[config.mk]
export PLATFORM = ihp-sg13g2
export DESIGN_NAME = dmem_sb_flat
export DESIGN_NICKNAME = d
export VERILOG_FILES = /design/src/rtl/dmem_sb_if.sv /design/src/rtl/dmem_sb.sv /design/src/flat_wrapper.sv
export SDC_FILE = /design/constraint.sdc
export NUM_CORES = 1
export LEC_CHECK = 0
export ABC_CLOCK_PERIOD_IN_PS = 2200
export BUFFER_PORTS_ARGS = -buffer_cell sg13g2_buf_4
export CORE_MARGIN = 17
export CORE_UTILIZATION = 50
export DETAILED_ROUTE_END_ITERATION = 8
export GPL_ROUTABILITY_DRIVEN = 0
export MAX_ROUTING_LAYER = Metal4
export PLACE_DENSITY = 0.71
export SYNTH_ARGS = -nofsm -noshare
export SYNTH_HDL_FRONTEND = slang
export SYNTH_SLANG_ARGS = --single-unit
[constraint.sdc]
create_clock -name clk -period 2.2 [get_ports clk]
set_input_delay 0.22 -clock clk [delete_from_list [all_inputs] [get_ports clk]]
set_output_delay 0.22 -clock clk [all_outputs]
set_load 0.02 [all_outputs]
[src/rtl/dmem_sb_if.sv]
// CPU-side and SRAM-side signal bundle of the store-buffered data-memory front end.
// The slave modport is the front end itself; the master modport is its environment.
interface dmem_sb_if #(
    parameter int SB_DEPTH = 4
);
    localparam int CNT_W = $clog2(SB_DEPTH) + 1;

    logic             cpu_read_i;
    logic             cpu_write_i;
    logic [7:0]       cpu_addr_i;
    logic [31:0]      cpu_wdata_i;
    logic [31:0]      cpu_rdata_o;
    logic             cpu_stall_o;
    logic             sram_en_o;
    logic             sram_we_o;
    logic [7:0]       sram_addr_o;
    logic [31:0]      sram_wdata_o;
    logic [31:0]      sram_rdata_i;
    logic [CNT_W-1:0] sb_count_o;

    modport slave (
        input  cpu_read_i, cpu_write_i, cpu_addr_i, cpu_wdata_i, sram_rdata_i,
        output cpu_rdata_o, cpu_stall_o, sram_en_o, sram_we_o, sram_addr_o,
               sram_wdata_o, sb_count_o
    );

    modport master (
        output cpu_read_i, cpu_write_i, cpu_addr_i, cpu_wdata_i, sram_rdata_i,
        input  cpu_rdata_o, cpu_stall_o, sram_en_o, sram_we_o, sram_addr_o,
               sram_wdata_o, sb_count_o
    );
endinterface

[src/rtl/dmem_sb.sv]
// Data-memory front end: stores land in a FIFO store buffer drained to SRAM on spare
// cycles; loads forward from the youngest matching entry or take one SRAM stall cycle.
module dmem_sb #(
    parameter int SB_DEPTH = 4
) (
    input  logic        clk,
    input  logic        rst,
    dmem_sb_if.slave    bus
);
    localparam int PTR_W = $clog2(SB_DEPTH);
    localparam int CNT_W = PTR_W + 1;

    typedef enum logic {IDLE, LOAD_WAIT} state_t;

    state_t             state_reg, state_next;
    logic [PTR_W-1:0]   head_reg, tail_reg;
    logic [CNT_W-1:0]   count_reg;
    logic [7:0]         addr_mem [SB_DEPTH];
    logic [31:0]        data_mem [SB_DEPTH];

    logic [PTR_W-1:0]   age_idx [SB_DEPTH];
    logic [SB_DEPTH-1:0] age_match;
    logic               hit;
    logic [31:0]        hit_data;
    logic               full, empty;
    logic               enq, pop, drain_ok;

    // age_idx[k] is the k-th oldest slot; pointer arithmetic wraps naturally.
    generate
        for (genvar gi = 0; gi < SB_DEPTH; gi++) begin : g_age
            assign age_idx[gi]   = head_reg + PTR_W'(gi);
            assign age_match[gi] = (CNT_W'(gi) < count_reg) &&
                                   (addr_mem[age_idx[gi]] == bus.cpu_addr_i);
        end
    endgenerate

    // Later (younger) matches overwrite earlier ones, so the youngest store wins.
    always_comb begin
        hit      = 1'b0;
        hit_data = '0;
        for (int i = 0; i < SB_DEPTH; i++) begin
            if (age_match[i]) begin
                hit      = 1'b1;
                hit_data = data_mem[age_idx[i]];
            end
        end
    end

    assign full  = (count_reg == CNT_W'(SB_DEPTH));
    assign empty = (count_reg == '0);

    always_comb begin
        state_next       = state_reg;
        enq              = 1'b0;
        pop              = 1'b0;
        drain_ok         = 1'b0;
        bus.cpu_rdata_o  = '0;
        bus.cpu_stall_o  = 1'b0;
        bus.sram_en_o    = 1'b0;
        bus.sram_we_o    = 1'b0;
        bus.sram_addr_o  = '0;
        bus.sram_wdata_o = '0;
        bus.sb_count_o   = count_reg;

        case (state_reg)
            IDLE: begin
                if (bus.cpu_write_i) begin
                    if (!full) begin
                        enq = 1'b1;
                    end else begin
                        bus.cpu_stall_o = 1'b1;
                        drain_ok        = 1'b1;
                    end
                end else if (bus.cpu_read_i) begin
                    if (hit) begin
                        bus.cpu_rdata_o = hit_data;
                        drain_ok        = 1'b1;
                    end else begin
                        bus.cpu_stall_o = 1'b1;
                        bus.sram_en_o   = 1'b1;
                        bus.sram_addr_o = bus.cpu_addr_i;
                        state_next      = LOAD_WAIT;
                    end
                end else begin
                    drain_ok = 1'b1;
                end
            end
            LOAD_WAIT: begin
                bus.cpu_rdata_o = bus.sram_rdata_i;
                drain_ok        = 1'b1;
                state_next      = IDLE;
            end
            default: state_next = IDLE;
        endcase

        if (drain_ok && !empty) begin
            pop              = 1'b1;
            bus.sram_en_o    = 1'b1;
            bus.sram_we_o    = 1'b1;
            bus.sram_addr_o  = addr_mem[head_reg];
            bus.sram_wdata_o = data_mem[head_reg];
        end

        // Reset silences every output and blocks any SRAM write or enqueue.
        if (rst) begin
            state_next       = IDLE;
            enq              = 1'b0;
            pop              = 1'b0;
            bus.cpu_rdata_o  = '0;
            bus.cpu_stall_o  = 1'b0;
            bus.sram_en_o    = 1'b0;
            bus.sram_we_o    = 1'b0;
            bus.sram_addr_o  = '0;
            bus.sram_wdata_o = '0;
            bus.sb_count_o   = '0;
        end
    end

    always_ff @(posedge clk) begin
        if (rst) begin
            state_reg <= IDLE;
            head_reg  <= '0;
            tail_reg  <= '0;
            count_reg <= '0;
        end else begin
            state_reg <= state_next;
            if (enq) tail_reg <= tail_reg + PTR_W'(1);
            if (pop) head_reg <= head_reg + PTR_W'(1);
            case ({enq, pop})
                2'b10:   count_reg <= count_reg + CNT_W'(1);
                2'b01:   count_reg <= count_reg - CNT_W'(1);
                default: count_reg <= count_reg;
            endcase
        end
    end

    always_ff @(posedge clk) begin
        if (enq) begin
            addr_mem[tail_reg] <= bus.cpu_addr_i;
            data_mem[tail_reg] <= bus.cpu_wdata_i;
        end
    end
endmodule

[src/flat_wrapper.sv]
// flat-port wrapper written by rule: the top's interface ports become plain ports
module dmem_sb_flat 
#(
    parameter int SB_DEPTH = 4
)
  (clk, rst, bus_cpu_read_i, bus_cpu_write_i, bus_cpu_addr_i, bus_cpu_wdata_i, bus_sram_rdata_i, bus_cpu_rdata_o, bus_cpu_stall_o, bus_sram_en_o, bus_sram_we_o, bus_sram_addr_o, bus_sram_wdata_o, bus_sb_count_o);
  dmem_sb_if #(.SB_DEPTH(SB_DEPTH)) bus_i ();
  input  logic clk;
  input  logic rst;
  input wire logic [$bits(bus_i.cpu_read_i)-1:0] bus_cpu_read_i;
  input wire logic [$bits(bus_i.cpu_write_i)-1:0] bus_cpu_write_i;
  input wire logic [$bits(bus_i.cpu_addr_i)-1:0] bus_cpu_addr_i;
  input wire logic [$bits(bus_i.cpu_wdata_i)-1:0] bus_cpu_wdata_i;
  input wire logic [$bits(bus_i.sram_rdata_i)-1:0] bus_sram_rdata_i;
  output wire logic [$bits(bus_i.cpu_rdata_o)-1:0] bus_cpu_rdata_o;
  output wire logic [$bits(bus_i.cpu_stall_o)-1:0] bus_cpu_stall_o;
  output wire logic [$bits(bus_i.sram_en_o)-1:0] bus_sram_en_o;
  output wire logic [$bits(bus_i.sram_we_o)-1:0] bus_sram_we_o;
  output wire logic [$bits(bus_i.sram_addr_o)-1:0] bus_sram_addr_o;
  output wire logic [$bits(bus_i.sram_wdata_o)-1:0] bus_sram_wdata_o;
  output wire logic [$bits(bus_i.sb_count_o)-1:0] bus_sb_count_o;
  assign bus_i.cpu_read_i = bus_cpu_read_i;
  assign bus_i.cpu_write_i = bus_cpu_write_i;
  assign bus_i.cpu_addr_i = bus_cpu_addr_i;
  assign bus_i.cpu_wdata_i = bus_cpu_wdata_i;
  assign bus_i.sram_rdata_i = bus_sram_rdata_i;
  assign bus_cpu_rdata_o = bus_i.cpu_rdata_o;
  assign bus_cpu_stall_o = bus_i.cpu_stall_o;
  assign bus_sram_en_o = bus_i.sram_en_o;
  assign bus_sram_we_o = bus_i.sram_we_o;
  assign bus_sram_addr_o = bus_i.sram_addr_o;
  assign bus_sram_wdata_o = bus_i.sram_wdata_o;
  assign bus_sb_count_o = bus_i.sb_count_o;
  dmem_sb #(.SB_DEPTH(SB_DEPTH)) u_core (.clk(clk), .rst(rst), .bus(bus_i));
endmodule
==> results by group, run 1 <==
Run status
  • Status: complete, but fails checks
  • Failing checks: max-fanout violations, negative setup slack

Timing
  • Worst setup margin: -246.4 ps
  • Slew of the pin with the lowest slew margin: 661.7 ps
  • Worst Clk Skew: 6.442 ps
  • Relative slew slack: 0.7361
  • Final Cycle Share: 1.112
  • Final count of hold timing violations: 0
  • Max-fanout violation count: 1
  • Min Tclk post-route: around 2400 ps
  • RSZ-0062 raised after global routing: yes
  • Max-slew violations: 0
  • Final Setup Violations: 75
  • Max Freq: 0.4088 GHz

Setup path
  • Critical path required time: approximately 2000 ps
  • Critical Path AT: 2230 ps
  • Crit path launch type: flip-flop
  • Critical path class: reg2out
  • Critical Path Fanout Max: 7
  • CP Capture Type: primary output

Synthesis
  • Most common cell in the netlist: dfrbpq_1
  • Distinct cell type count after synthesis: 34
  • Most area-consuming cells after synthesis: dfrbpq_1 38%, mux4_1 26%, mux2_1 13%, xnor2_1 2.5%, a221oi_1 2.2%
  • Compound-Gate Fraction of Synth Area: 0.05713
  • Synth top area share: 0.3804
  • YS warnings: 1
  • Flops & latches, synth: 170
  • Multiplexer share of the synthesized area: 0.3886
  • Mapped Cells: 971
  • Syn Area/Cell: 22.55 um^2
  • Post-synthesis simple-gate area fraction: 0.09374
  • Largest family of logic cells by synthesized area: multiplexers
  • Largest area contributor in the netlist: dfrbpq_1
  • Main synth FF type: dfrbpq_1
  • Post-synthesis xor/xnor area fraction: 0.02520
  • Post-synthesis sequential area ratio: 0.3804
  • Post-synth top cells: 170 x dfrbpq_1, 156 x mux2_1, 149 x mux4_1, 59 x buf_1, 43 x nand2_1
  • Synth Cell Area: 21890 um^2

Placed design
  • DP HPWL: between 30000 and 40000 um
  • PortBufs: approximately 150
  • Pre-CTS WS: -60.77 ps
  • Placed cell area: 25490 um^2

Clock tree
  • Clock Tree Buf Depth: 3
  • H-Tree Depth: 5
  • Worst-skew pair later-pin latency: 370 ps
  • Clk sinks: 170
  • CTS Hold Bufs: 0
  • Clk pin slew, worst setup/hold paths: 30 ps
  • CTS tree: built
  • Num CTS Buffers: 49
  • Clock root cell: buf_8

Detailed routing
  • Routed Antenna Nets: 0
  • Vias per cell: approximately 6.5
  • TritonRoute pass-1 iters: 4
  • Avg WL per Cell: 32.23 um
  • Total wire length: about 46000 um
  • Via count: 9257
  • # DRC: 0
  • Iteration-0 DRC Markers: 583

Floorplanning
  • Initial core utilization: 0.5137
  • Die height: 243.3 um
  • Die Wd: between 200 and 250 um
  • FP Rows: 54
  • Well Taps: 0
  • Top Ports: 154
  • Die area: 59170 um^2
  • Core Region: 42620 um^2

Final layout
  • Design area: 28980 um^2
  • Final Net Count: around 1500
  • Share of layout cells above drive strength 1: 0.2551
  • Diode count: 0
  • Synth-to-Final Area Change: 32.36%
  • Max reg flops: 128

GRT
  • Vias in the first global route: a little under 10000
  • First-pass GRT wire length: 70730 um
  • Pin count of the biggest net entering global routing: 17
  • Grt ovf: 0
  • Initial antenna violation count: 0
  • Global router's overall resource usage: 0.1411

Job
  • Max cap viols: 0

Pwr
  • Power Dens Cells: approximately 400 nW/um^2
  • Leak pwr: 1127 nW
  • Max IR drop VDD: 7.617 mV

Min path
  • HP Class: in2reg
power by group:
part / internal, W / total (W) / switching (W)
clock: 0.00217 / 0.00321 / 0.00104
combinational: 0.00180 / 0.00279 / 0.000986
sequential: 0.00498 / 0.00545 / 0.000469
area by class of cell:
| type | instances | area, um^2 |
|---|---|---|
| repair buffers | 338 | 5160 |
| tie cells | 170 | 1234 |
| clock buffers | 49 | 1504 |
| inverters | 11 | 61.69 |
| flip-flops and latches | 170 | 8334 |
| clock inverters | 10 | 54.43 |
| fillers | 1865 | 13640 |
| multi-input cells | 683 | 12630 |
worst paths after layout:
| path | startpoint | to | slack (ps) | cells after the start |
|---|---|---|---|---|
| worst min-delay path | bus_cpu_wdata_i[16] | u_core.data_mem[3][16] | 50 | 2 |
| worst max-delay path | flip-flop | bus_cpu_rdata_o[2] | -250 | 13 |
| worst max register to register | flip-flop | flip-flop | 270 | 14 |
| worst min register to register | u_core.addr_mem[3][5] | u_core.addr_mem[3][5] | 320 | 2 |
logic make-up (layout without fill, tap and decap cells):
group,Yosys count,in the layout
simple gates,230,230
other cells,1,170
xor+xnor,38,38
mux,305,305
compound gates,110,110
buf+inv,117,408
flops,170,170
per-layer routing:
metal   wire length, um  track usage  up-vias
Metal3            20560       0.1636      143
Metal2            24740       0.2537     4334
Metal1                -            -     4780
Metal5                0            -        -
Metal4              828    0.0001469        0
worst max-delay path, cell delays in order (launching register included):
cell,delay (ps)
dfrbpq_2,210
buf_16,90
mux4_1,250
xnor2_1,100
nand4_1,110
buf_2,120
or4_1,220
a21oi_2,120
buf_8,130
buf_2,80
a221oi_1,80
nor3_2,140
nand2b_2,130
buf_8,80
stage by stage:
step	power, W	TNS, ps	utilization	hold WS [ps]	instances
2_1_floorplan	0.007393	0	-	281.6	1140
3_3_place_gp	0.007947	-270.0	0.5981	306.9	1331
3_5_place_dp	0.007987	-779.5	0.5981	308.6	1331
4_1_cts	0.01137	-9745	0.6686	18.80	1412
5_1_grt	0.01184	-23870	0.6799	11.57	1431
6_report	0.01144	-14330	0.6799	48.92	1431
repair_timing:
item	in CTS	in global routing
setup buffers	22	20
pin swaps	76	27
setup endpoints to repair	75	75
cloned	0	0
gates resized for setup	176	60
cells in the final DEF (no fill, tap or decap), types with 20 or more instances in the layout:
cell type,instances
buf_2,46
nor3_1,23
tiehi,170
buf_1,91
mux2_1,156
a221oi_1,33
a22oi_1,32
inv_1,20
buf_4,99
nand2b_1,28
buf_16,27
o21ai_1,34
nor2b_1,28
mux4_1,149
and2_1,23
nand2_1,32
dfrbpq_1,167
xnor2_1,37
buf_8,124
No activity file was read; power rests on OpenSTA's default activity.
==> run 2: changes to the inputs <==
Settings changed: ABC_CLOCK_PERIOD_IN_PS 2200 to 2700, REMOVE_ABC_BUFFERS from default to 1.
Clock period 2.2 ns to 2.7 ns, I/O delays scaled along.
==> run 2 against run 1 <==
Against the previous run:
- the run ends with max-fanout violations unresolved
- sequential cell count unchanged
- global-route usage about the same
- wire length is 1.7% lower
- register-to-register slack better by 570 ps
- utilization is 4.2 points lower
- clock skew is 0.57 ps higher
- non-clock buffer count is 36 lower
- clock-buffer cell count unchanged
- power fell by 20%
- sequential power fell by 18%
- critical endpoint is now bus_cpu_rdata_o[15]
- highest routed layer unchanged
==> results by group, run 2 (synthesized netlist as in run 1, its figures left out) <==
Run status
  • Status: complete, but fails checks
  • Failing checks: max-fanout violations

Setup path
  • Crit path largest cell delay: 270 ps (+20 ps)
  • Critical Path Fanout Max: 8 (+1)
  • Reg-to-Reg Start: u_core.head_reg[0]
  • Critical Path AT: 2290 ps (+60 ps)
  • Crit path buf inv count: 3 (-2)
  • CP Capture Type: primary output
  • Critical path, cell by cell: buf_1 > mux2_1 > mux2_1 > xnor2_1 > nor4_2 > and2_2 > buf_1 > a221oi_1 > nor3_1 > nand2b_1 > buf_4
  • Critical path required time: 2430 ps (+450 ps)
  • R2R cell count: 10 (-4)
  • Crit path launch type: flip-flop
  • R2r setup slk: 840 ps (+570 ps)
  • Critical path class: reg2out
  • Worst path slowest cell: dfrbpq_2
  • CP delay by family, top: simple AND/OR/NAND/NOR gates

Floorplanning
  • Well Taps: 0 (unchanged)
  • Die Wd: 243.3 um (unchanged)
  • Die area: 59170 um^2 (unchanged)
  • Die height: 243.3 um (unchanged)
  • Initial core utilization: 0.5137 (unchanged)
  • Core Region: 42620 um^2 (unchanged)
  • Top Ports: 154 (unchanged)
  • FP Rows: 54 (unchanged)

Clock tree
  • Clock Tree Buf Depth: 3 (unchanged)
  • H-Tree Depth: 5 (unchanged)
  • CTS Hold Bufs: 0 (unchanged)
  • CTS tree: built
  • Clk sinks: 170 (unchanged)
  • Clock root cell: buf_8
  • Num CTS Buffers: 49 (unchanged)
  • Worst-skew pair later-pin latency: 370 ps (about the same)
  • Clk pin slew, worst setup/hold paths: 30 ps (about the same)

Timing
  • Relative slew slack: 0.7833 (+0.04719)
  • Max Freq: 0.3901 GHz
  • Max-slew violations: 0 (unchanged)
  • WHS: 97.55 ps (+48.62 ps)
  • Final count of hold timing violations: 0 (unchanged)
  • Min Tclk post-route: approximately 2600 ps
  • Slew of the pin with the lowest slew margin: 543.4 ps (-118.3 ps)
  • Worst Clk Skew: 7.012 ps (+0.5702 ps)
  • Max-fanout violation count: 1 (unchanged)
  • Final Setup Violations: 0 (-100%)
  • Final Cycle Share: 0.9493

Pwr
  • Power Dens Cells: 336.2 nW/um^2 (-15%)
  • Max IR drop VDD: 7.164 mV (-6.0%)
  • Tot Pwr: 0.009135 W (-20%)
  • Leak pwr: 1168 nW (+3.7%)

Final layout
  • Final Net Count: 1463 (-2.4%)
  • Most frequent cells in the layout: 170 x tiehi, 167 x dfrbpq_1, 163 x buf_4, 156 x mux2_1, 149 x mux4_1
  • Commonest non-fill, non-tap cell in the layout: tiehi
  • Diode count: 0 (unchanged)
  • Share of layout cells above drive strength 1: 0.1900 (-0.06510)
  • Synth-to-Final Area Change: 24.10%
  • Final Core Density: 0.6375 (-0.04244)
  • Max reg flops: 128 (unchanged)

GRT
  • Grt ovf: 0 (unchanged)
  • Global router's overall resource usage: 0.1407 (-0.0004503)
  • Pin count of the biggest net entering global routing: 17 (unchanged)
  • Initial antenna violation count: 0 (unchanged)
  • First-pass GRT wire length: 70630 um (-0.13%)
  • Vias in the first global route: 9894 (-0.19%)

Detailed routing
  • Metal4 Wirelength: 1100 um (+33%)
  • Routed wl Metal3: 20950 um (+1.9%)
  • DRT Metal2 WL: 23320 um (-5.8%)
  • Vias per cell: 6.515 (+0.72%)
  • Iteration-0 DRC Markers: 516 (-11%)
  • TritonRoute pass-1 iters: 4 (unchanged)
  • Via count: 9089 (-1.8%)
  • Total wire length: 45360 um (-1.7%)
  • Routed Antenna Nets: 0 (unchanged)
  • # DRC: 0 (unchanged)
  • Avg WL per Cell: 32.52 um (+0.88%)

Placed design
  • PortBufs: 153 (unchanged)
  • DP HPWL: 35010 um (about the same)

Job
  • Max cap viols: 0 (unchanged)

Min path
  • HP Class: in2reg
  • Hold EP: u_core.data_mem[0][22]
  • Hold path cells: 2 (unchanged)
  • Hold Path Origin: bus_cpu_wdata_i[22]
[run 2: what timing repair did]
| item | 4_1_cts | 5_1_grt |
|---|---|---|
| hold endpoints to repair | 0 | 0 |
| resized for setup | 11 | 36 |
| endpoints found under the setup margin | 49 | 50 |
| setup buffers | 0 | 9 |
| pin swaps | 0 | 5 |
[run 2: layout make-up]
type	instances	area (um^2)
Clock buffer	49	1504
Tie cell	170	1234
Sequential cell	170	8334
Fill cell	2063	15450
Clock inverter	10	54.43
Multi-Input combinational cell	683	12390
Timing Repair Buffer	302	3593
Inverter	11	59.88
[run 2: per-layer routing]
metal	share of wire	track usage	vias up
Metal1	-	-	4710
Metal2	0.51	0.2431	4226
Metal3	0.46	0.1681	153
Metal4	0.024	0.003599	0
Metal5	0	-	-
[run 2: power breakdown]
part	switching [W]	internal (W)
clock network	0.000832	0.00177
registers	0.000404	0.00406
logic	0.000738	0.00133
[run 2: per-stage QoR]
step	cells	TNS (ps)	setup slack, ps	cell area, um^2
5_1_grt	1395	-8.427	-6.881	27170
3_3_place_gp	1327	0	200.7	25340
6_report	1395	0	136.8	27170
3_5_place_dp	1327	0	188.8	25340
2_1_floorplan	1034	-206150	-2647	21990
4_1_cts	1386	0	5.625	26920
[run 2: worst register-to-register path, stage by stage (launching register included)]
cell and delay [ps]:
dfrbpq_2 270, buf_4 160, mux2_1 170, xnor2_1 150, and4_1 110, mux2_1 120, a221oi_1 210, nand2_2 90
buf_1 140, nand2_1 110, mux2_1 210
[run 2: worst max path at each step]
stage | start | end | cells after the start
2_1_floorplan | u_core.head_reg[0] | bus_sram_addr_o[0] | 7
3_3_place_gp | u_core.head_reg[0] | bus_cpu_rdata_o[14] | 11
3_5_place_dp | u_core.head_reg[0] | bus_cpu_rdata_o[19] | 12
4_1_cts | u_core.head_reg[1] | bus_cpu_rdata_o[19] | 10
5_1_grt | u_core.head_reg[0] | bus_cpu_rdata_o[15] | 11
6_report | u_core.head_reg[0] | bus_cpu_rdata_o[15] | 11
==> run 3: changes to the inputs <==
--- a/config.mk
+++ b/config.mk
@@ -9,4 +9,6 @@
 export BUFFER_PORTS_ARGS = -buffer_cell sg13g2_buf_4
+export CELL_PAD_IN_SITES_DETAIL_PLACEMENT = 2
+export CELL_PAD_IN_SITES_GLOBAL_PLACEMENT = 2
 export CORE_MARGIN = 17
-export CORE_UTILIZATION = 50
+export CORE_UTILIZATION = 44
 export DETAILED_ROUTE_END_ITERATION = 8
@@ -14,4 +16,5 @@
 export MAX_ROUTING_LAYER = Metal4
-export PLACE_DENSITY = 0.71
+export PLACE_DENSITY = 0.83
 export REMOVE_ABC_BUFFERS = 1
+export SETUP_SLACK_MARGIN = 0.05
 export SYNTH_ARGS = -nofsm -noshare
==> constraint.sdc (replaced) <==
create_clock -name clk -period 2.7 [get_ports clk]
set_input_delay 0.54 -clock clk [delete_from_list [all_inputs] [get_ports clk]]
set_output_delay 0.54 -clock clk [all_outputs]
set_load 0.02 [all_outputs]
==> run 3 against run 2 <==
Against the previous run:
- first-iteration DRC count rose by 21%
- worst setup slack worse by 300 ps
- non-clock buffer count increased by 48
- via count rose by 7.9%
- clock power up 3%
- largest power group unchanged
- the run ends with max-fanout violations, negative setup slack unresolved
- power grew 4.0%
- die area grew 12%
==> results by group, run 3 (synthesized netlist as in run 1, its figures left out) <==
Floorplanning
  • Core Region: 48830 um^2 (+15%)
  • Well Taps: 0 (unchanged)
  • Die Wd: 257.1 um (+5.7%)
  • Die height: 257.1 um (+5.7%)
  • FP Rows: 58 (+7.4%)
  • Initial core utilization: 0.4484 (-0.06532)
  • Top Ports: 154 (unchanged)
  • Die area: 66080 um^2 (+12%)

Timing
  • Final count of hold timing violations: 0 (unchanged)
  • Final Setup Violations: 73 (+73)
  • RSZ-0062 raised after global routing: yes
  • Relative slew slack: 0.8221 (+0.03878)
  • Min Tclk post-route: 2866 ps (+302.7 ps)
  • Slew of the pin with the lowest slew margin: 446.2 ps (-97.25 ps)
  • Worst setup margin: -165.8 ps (-302.7 ps)
  • Max-slew violations: 0 (unchanged)
  • Max-fanout violation count: 1 (unchanged)
  • Final Cycle Share: 1.061 (+0.1121)
  • Worst Clk Skew: 10.12 ps (+3.110 ps)
  • Max Freq: 0.3489 GHz (-11%)

Pwr
  • Leak pwr: 1483 nW (+27%)
  • Power Dens Cells: 326.3 nW/um^2 (-2.9%)
  • Max IR drop VDD: 6.330 mV (-12%)

Placed design
  • DP HPWL: 40750 um (+16%)
  • PortBufs: 153 (unchanged)
  • Pre-CTS WS: 12.57 ps (-176.2 ps)
  • Placed cell area: 25610 um^2 (+1.1%)

Clock tree
  • Clock root cell: buf_8
  • Clock Tree Buf Depth: 3 (unchanged)
  • CTS tree: built
  • CTS Hold Bufs: 0 (unchanged)
  • Clk sinks: 170 (unchanged)
  • Clk pin slew, worst setup/hold paths: 30 ps (about the same)
  • H-Tree Depth: 5 (unchanged)
  • Num CTS Buffers: 49 (unchanged)
  • Worst-skew pair later-pin latency: 380 ps (about the same)

Setup path
  • Critical path, cell by cell: buf_8 > mux2_1 > xnor2_1 > and4_1 > mux2_1 > a221oi_1 > buf_1 > nand2_2 > or2_1 > buf_8 > o21ai_1 > buf_4
  • Crit path launch type: flip-flop
  • Worst path slowest cell: a221oi_1
  • Crit path largest cell delay: 250 ps (-20 ps)
  • Critical path class: reg2out
  • Critical Path Fanout Max: 8 (unchanged)
  • Critical path required time: 2160 ps (-270 ps)
  • Critical Path AT: 2330 ps (+40 ps)
  • CP Capture Type: primary output

Final layout
  • Commonest non-fill, non-tap cell in the layout: tiehi
  • Design area: 29100 um^2 (+7.1%)
  • Synth-to-Final Area Change: 32.94%
  • Max reg flops: 128 (unchanged)
  • Share of layout cells above drive strength 1: 0.2377 (+0.04774)
  • Final Net Count: 1511 (+3.3%)
  • Diode count: 0 (unchanged)
  • Final Core Density: 0.5961 (-0.04141)
  • Layout fillers: 2584 (+25%)
  • FF+latch area: 8335 um^2 (about the same)
  • Area occupied by multi-input gates: 12600 um^2 (+1.7%)
  • Most frequent cells in the layout: 170 x tiehi, 166 x dfrbpq_1, 156 x mux2_1, 149 x mux4_1, 124 x buf_8

GRT
  • Global router's overall resource usage: 0.1551 (+0.01442)
  • Grt Metal2 use: 0.3031 (+0.05996)
  • Vias in the first global route: 10630 (+7.4%)
  • Metal3 usage: 0.1581 (-0.009920)
  • Grt ovf: 0 (unchanged)
  • Pin count of the biggest net entering global routing: 17 (unchanged)
  • Metal4 usage: 0.003201 (-0.0003984)
  • Most used routing layer: Metal2
  • First-pass GRT wire length: 85900 um (+22%)
  • Initial antenna violation count: 0 (unchanged)

Run status
  • Status: complete, but fails checks
  • Failing checks: max-fanout violations, negative setup slack

Detailed routing
  • Vias per cell: 6.794 (+4.3%)
  • Iteration-0 DRC Markers: 622 (+21%)
  • Avg WL per Cell: 40.10 um (+23%)
  • # DRC: 0 (unchanged)
  • Routed Antenna Nets: 0 (unchanged)
  • TritonRoute pass-1 iters: 5 (+1)
  • Total wire length: 57860 um (+28%)
  • Via count: 9804 (+7.9%)

Min path
  • HP Class: reg2reg

Job
  • Max cap viols: 0 (unchanged)
## run 3: cell types whose count changed in the layout (fill, tap and decap cells not counted), sizes merged
cell	before	now
buf	351	399
## run 3: metal layers
layer | up-vias | wire, um
Metal4 | 0 | 1409
Metal1 | 4810 | -
Metal5 | - | 0
Metal2 | 4796 | 33790
Metal3 | 198 | 22660
## run 3: final timing paths
path	start	end	slack, ps	cells after the start
worst max-delay path	u_core.head_reg[0]	bus_sram_addr_o[0]	-170	12
worst min-delay path	u_core.addr_mem[3][3]	u_core.addr_mem[3][3]	330	2
worst max register to register	flip-flop	u_core.count_reg[1]	540	15
worst min register to register	u_core.addr_mem[3][3]	u_core.addr_mem[3][3]	330	2
## run 3: area by class of cell
type,instances,share of cell area
Tie cell,170,0.04239
Clock inverter,10,0.001870
Timing Repair Buffer,350,0.1825
Sequential cell,170,0.2864
Clock buffer,49,0.05168
Inverter,11,0.002057
Multi-Input combinational cell,683,0.4331
## run 3: metrics by stage
| stage | setup TNS, ps | hold slack [ps] | total power [W] | std cells |
|---|---|---|---|---|
| 2_1_floorplan | -237200 | 281.6 | 0.006406 | 1034 |
| 3_3_place_gp | 0 | 294.8 | 0.006490 | 1337 |
| 3_5_place_dp | 0 | 316.4 | 0.006589 | 1337 |
| 4_1_cts | -2146 | 320.7 | 0.009382 | 1427 |
| 5_1_grt | -17730 | 324.9 | 0.009828 | 1443 |
| 6_report | -5533 | 330.8 | 0.009498 | 1443 |
## run 3: worst max-delay path, delay by kind of cell, from the launching register on
kind / cells / cell delay (ps)
DFF: 1 / 240
muxes: 2 / 310
buffers and inverters: 4 / 510
and+or+nand+nor: 3 / 370
AOI/OAI and AO/OA: 2 / 370
xor gates and xnor gates: 1 / 140
## run 3: power by group
part	internal (W)	switching (W)
sequential	0.00406	0.000433
clock	0.00177	0.000896
combinational	0.00146	0.000886
total	0.00728	0.00221
## run 3: timing repair
| item | 4_1_cts | 5_1_grt |
|---|---|---|
| setup buffers | 32 | 18 |
| resized for setup | 146 | 71 |
| endpoints found under the hold margin | 0 | 0 |
| setup endpoints to repair | 75 | 75 |
| pin swaps | 79 | 15 |
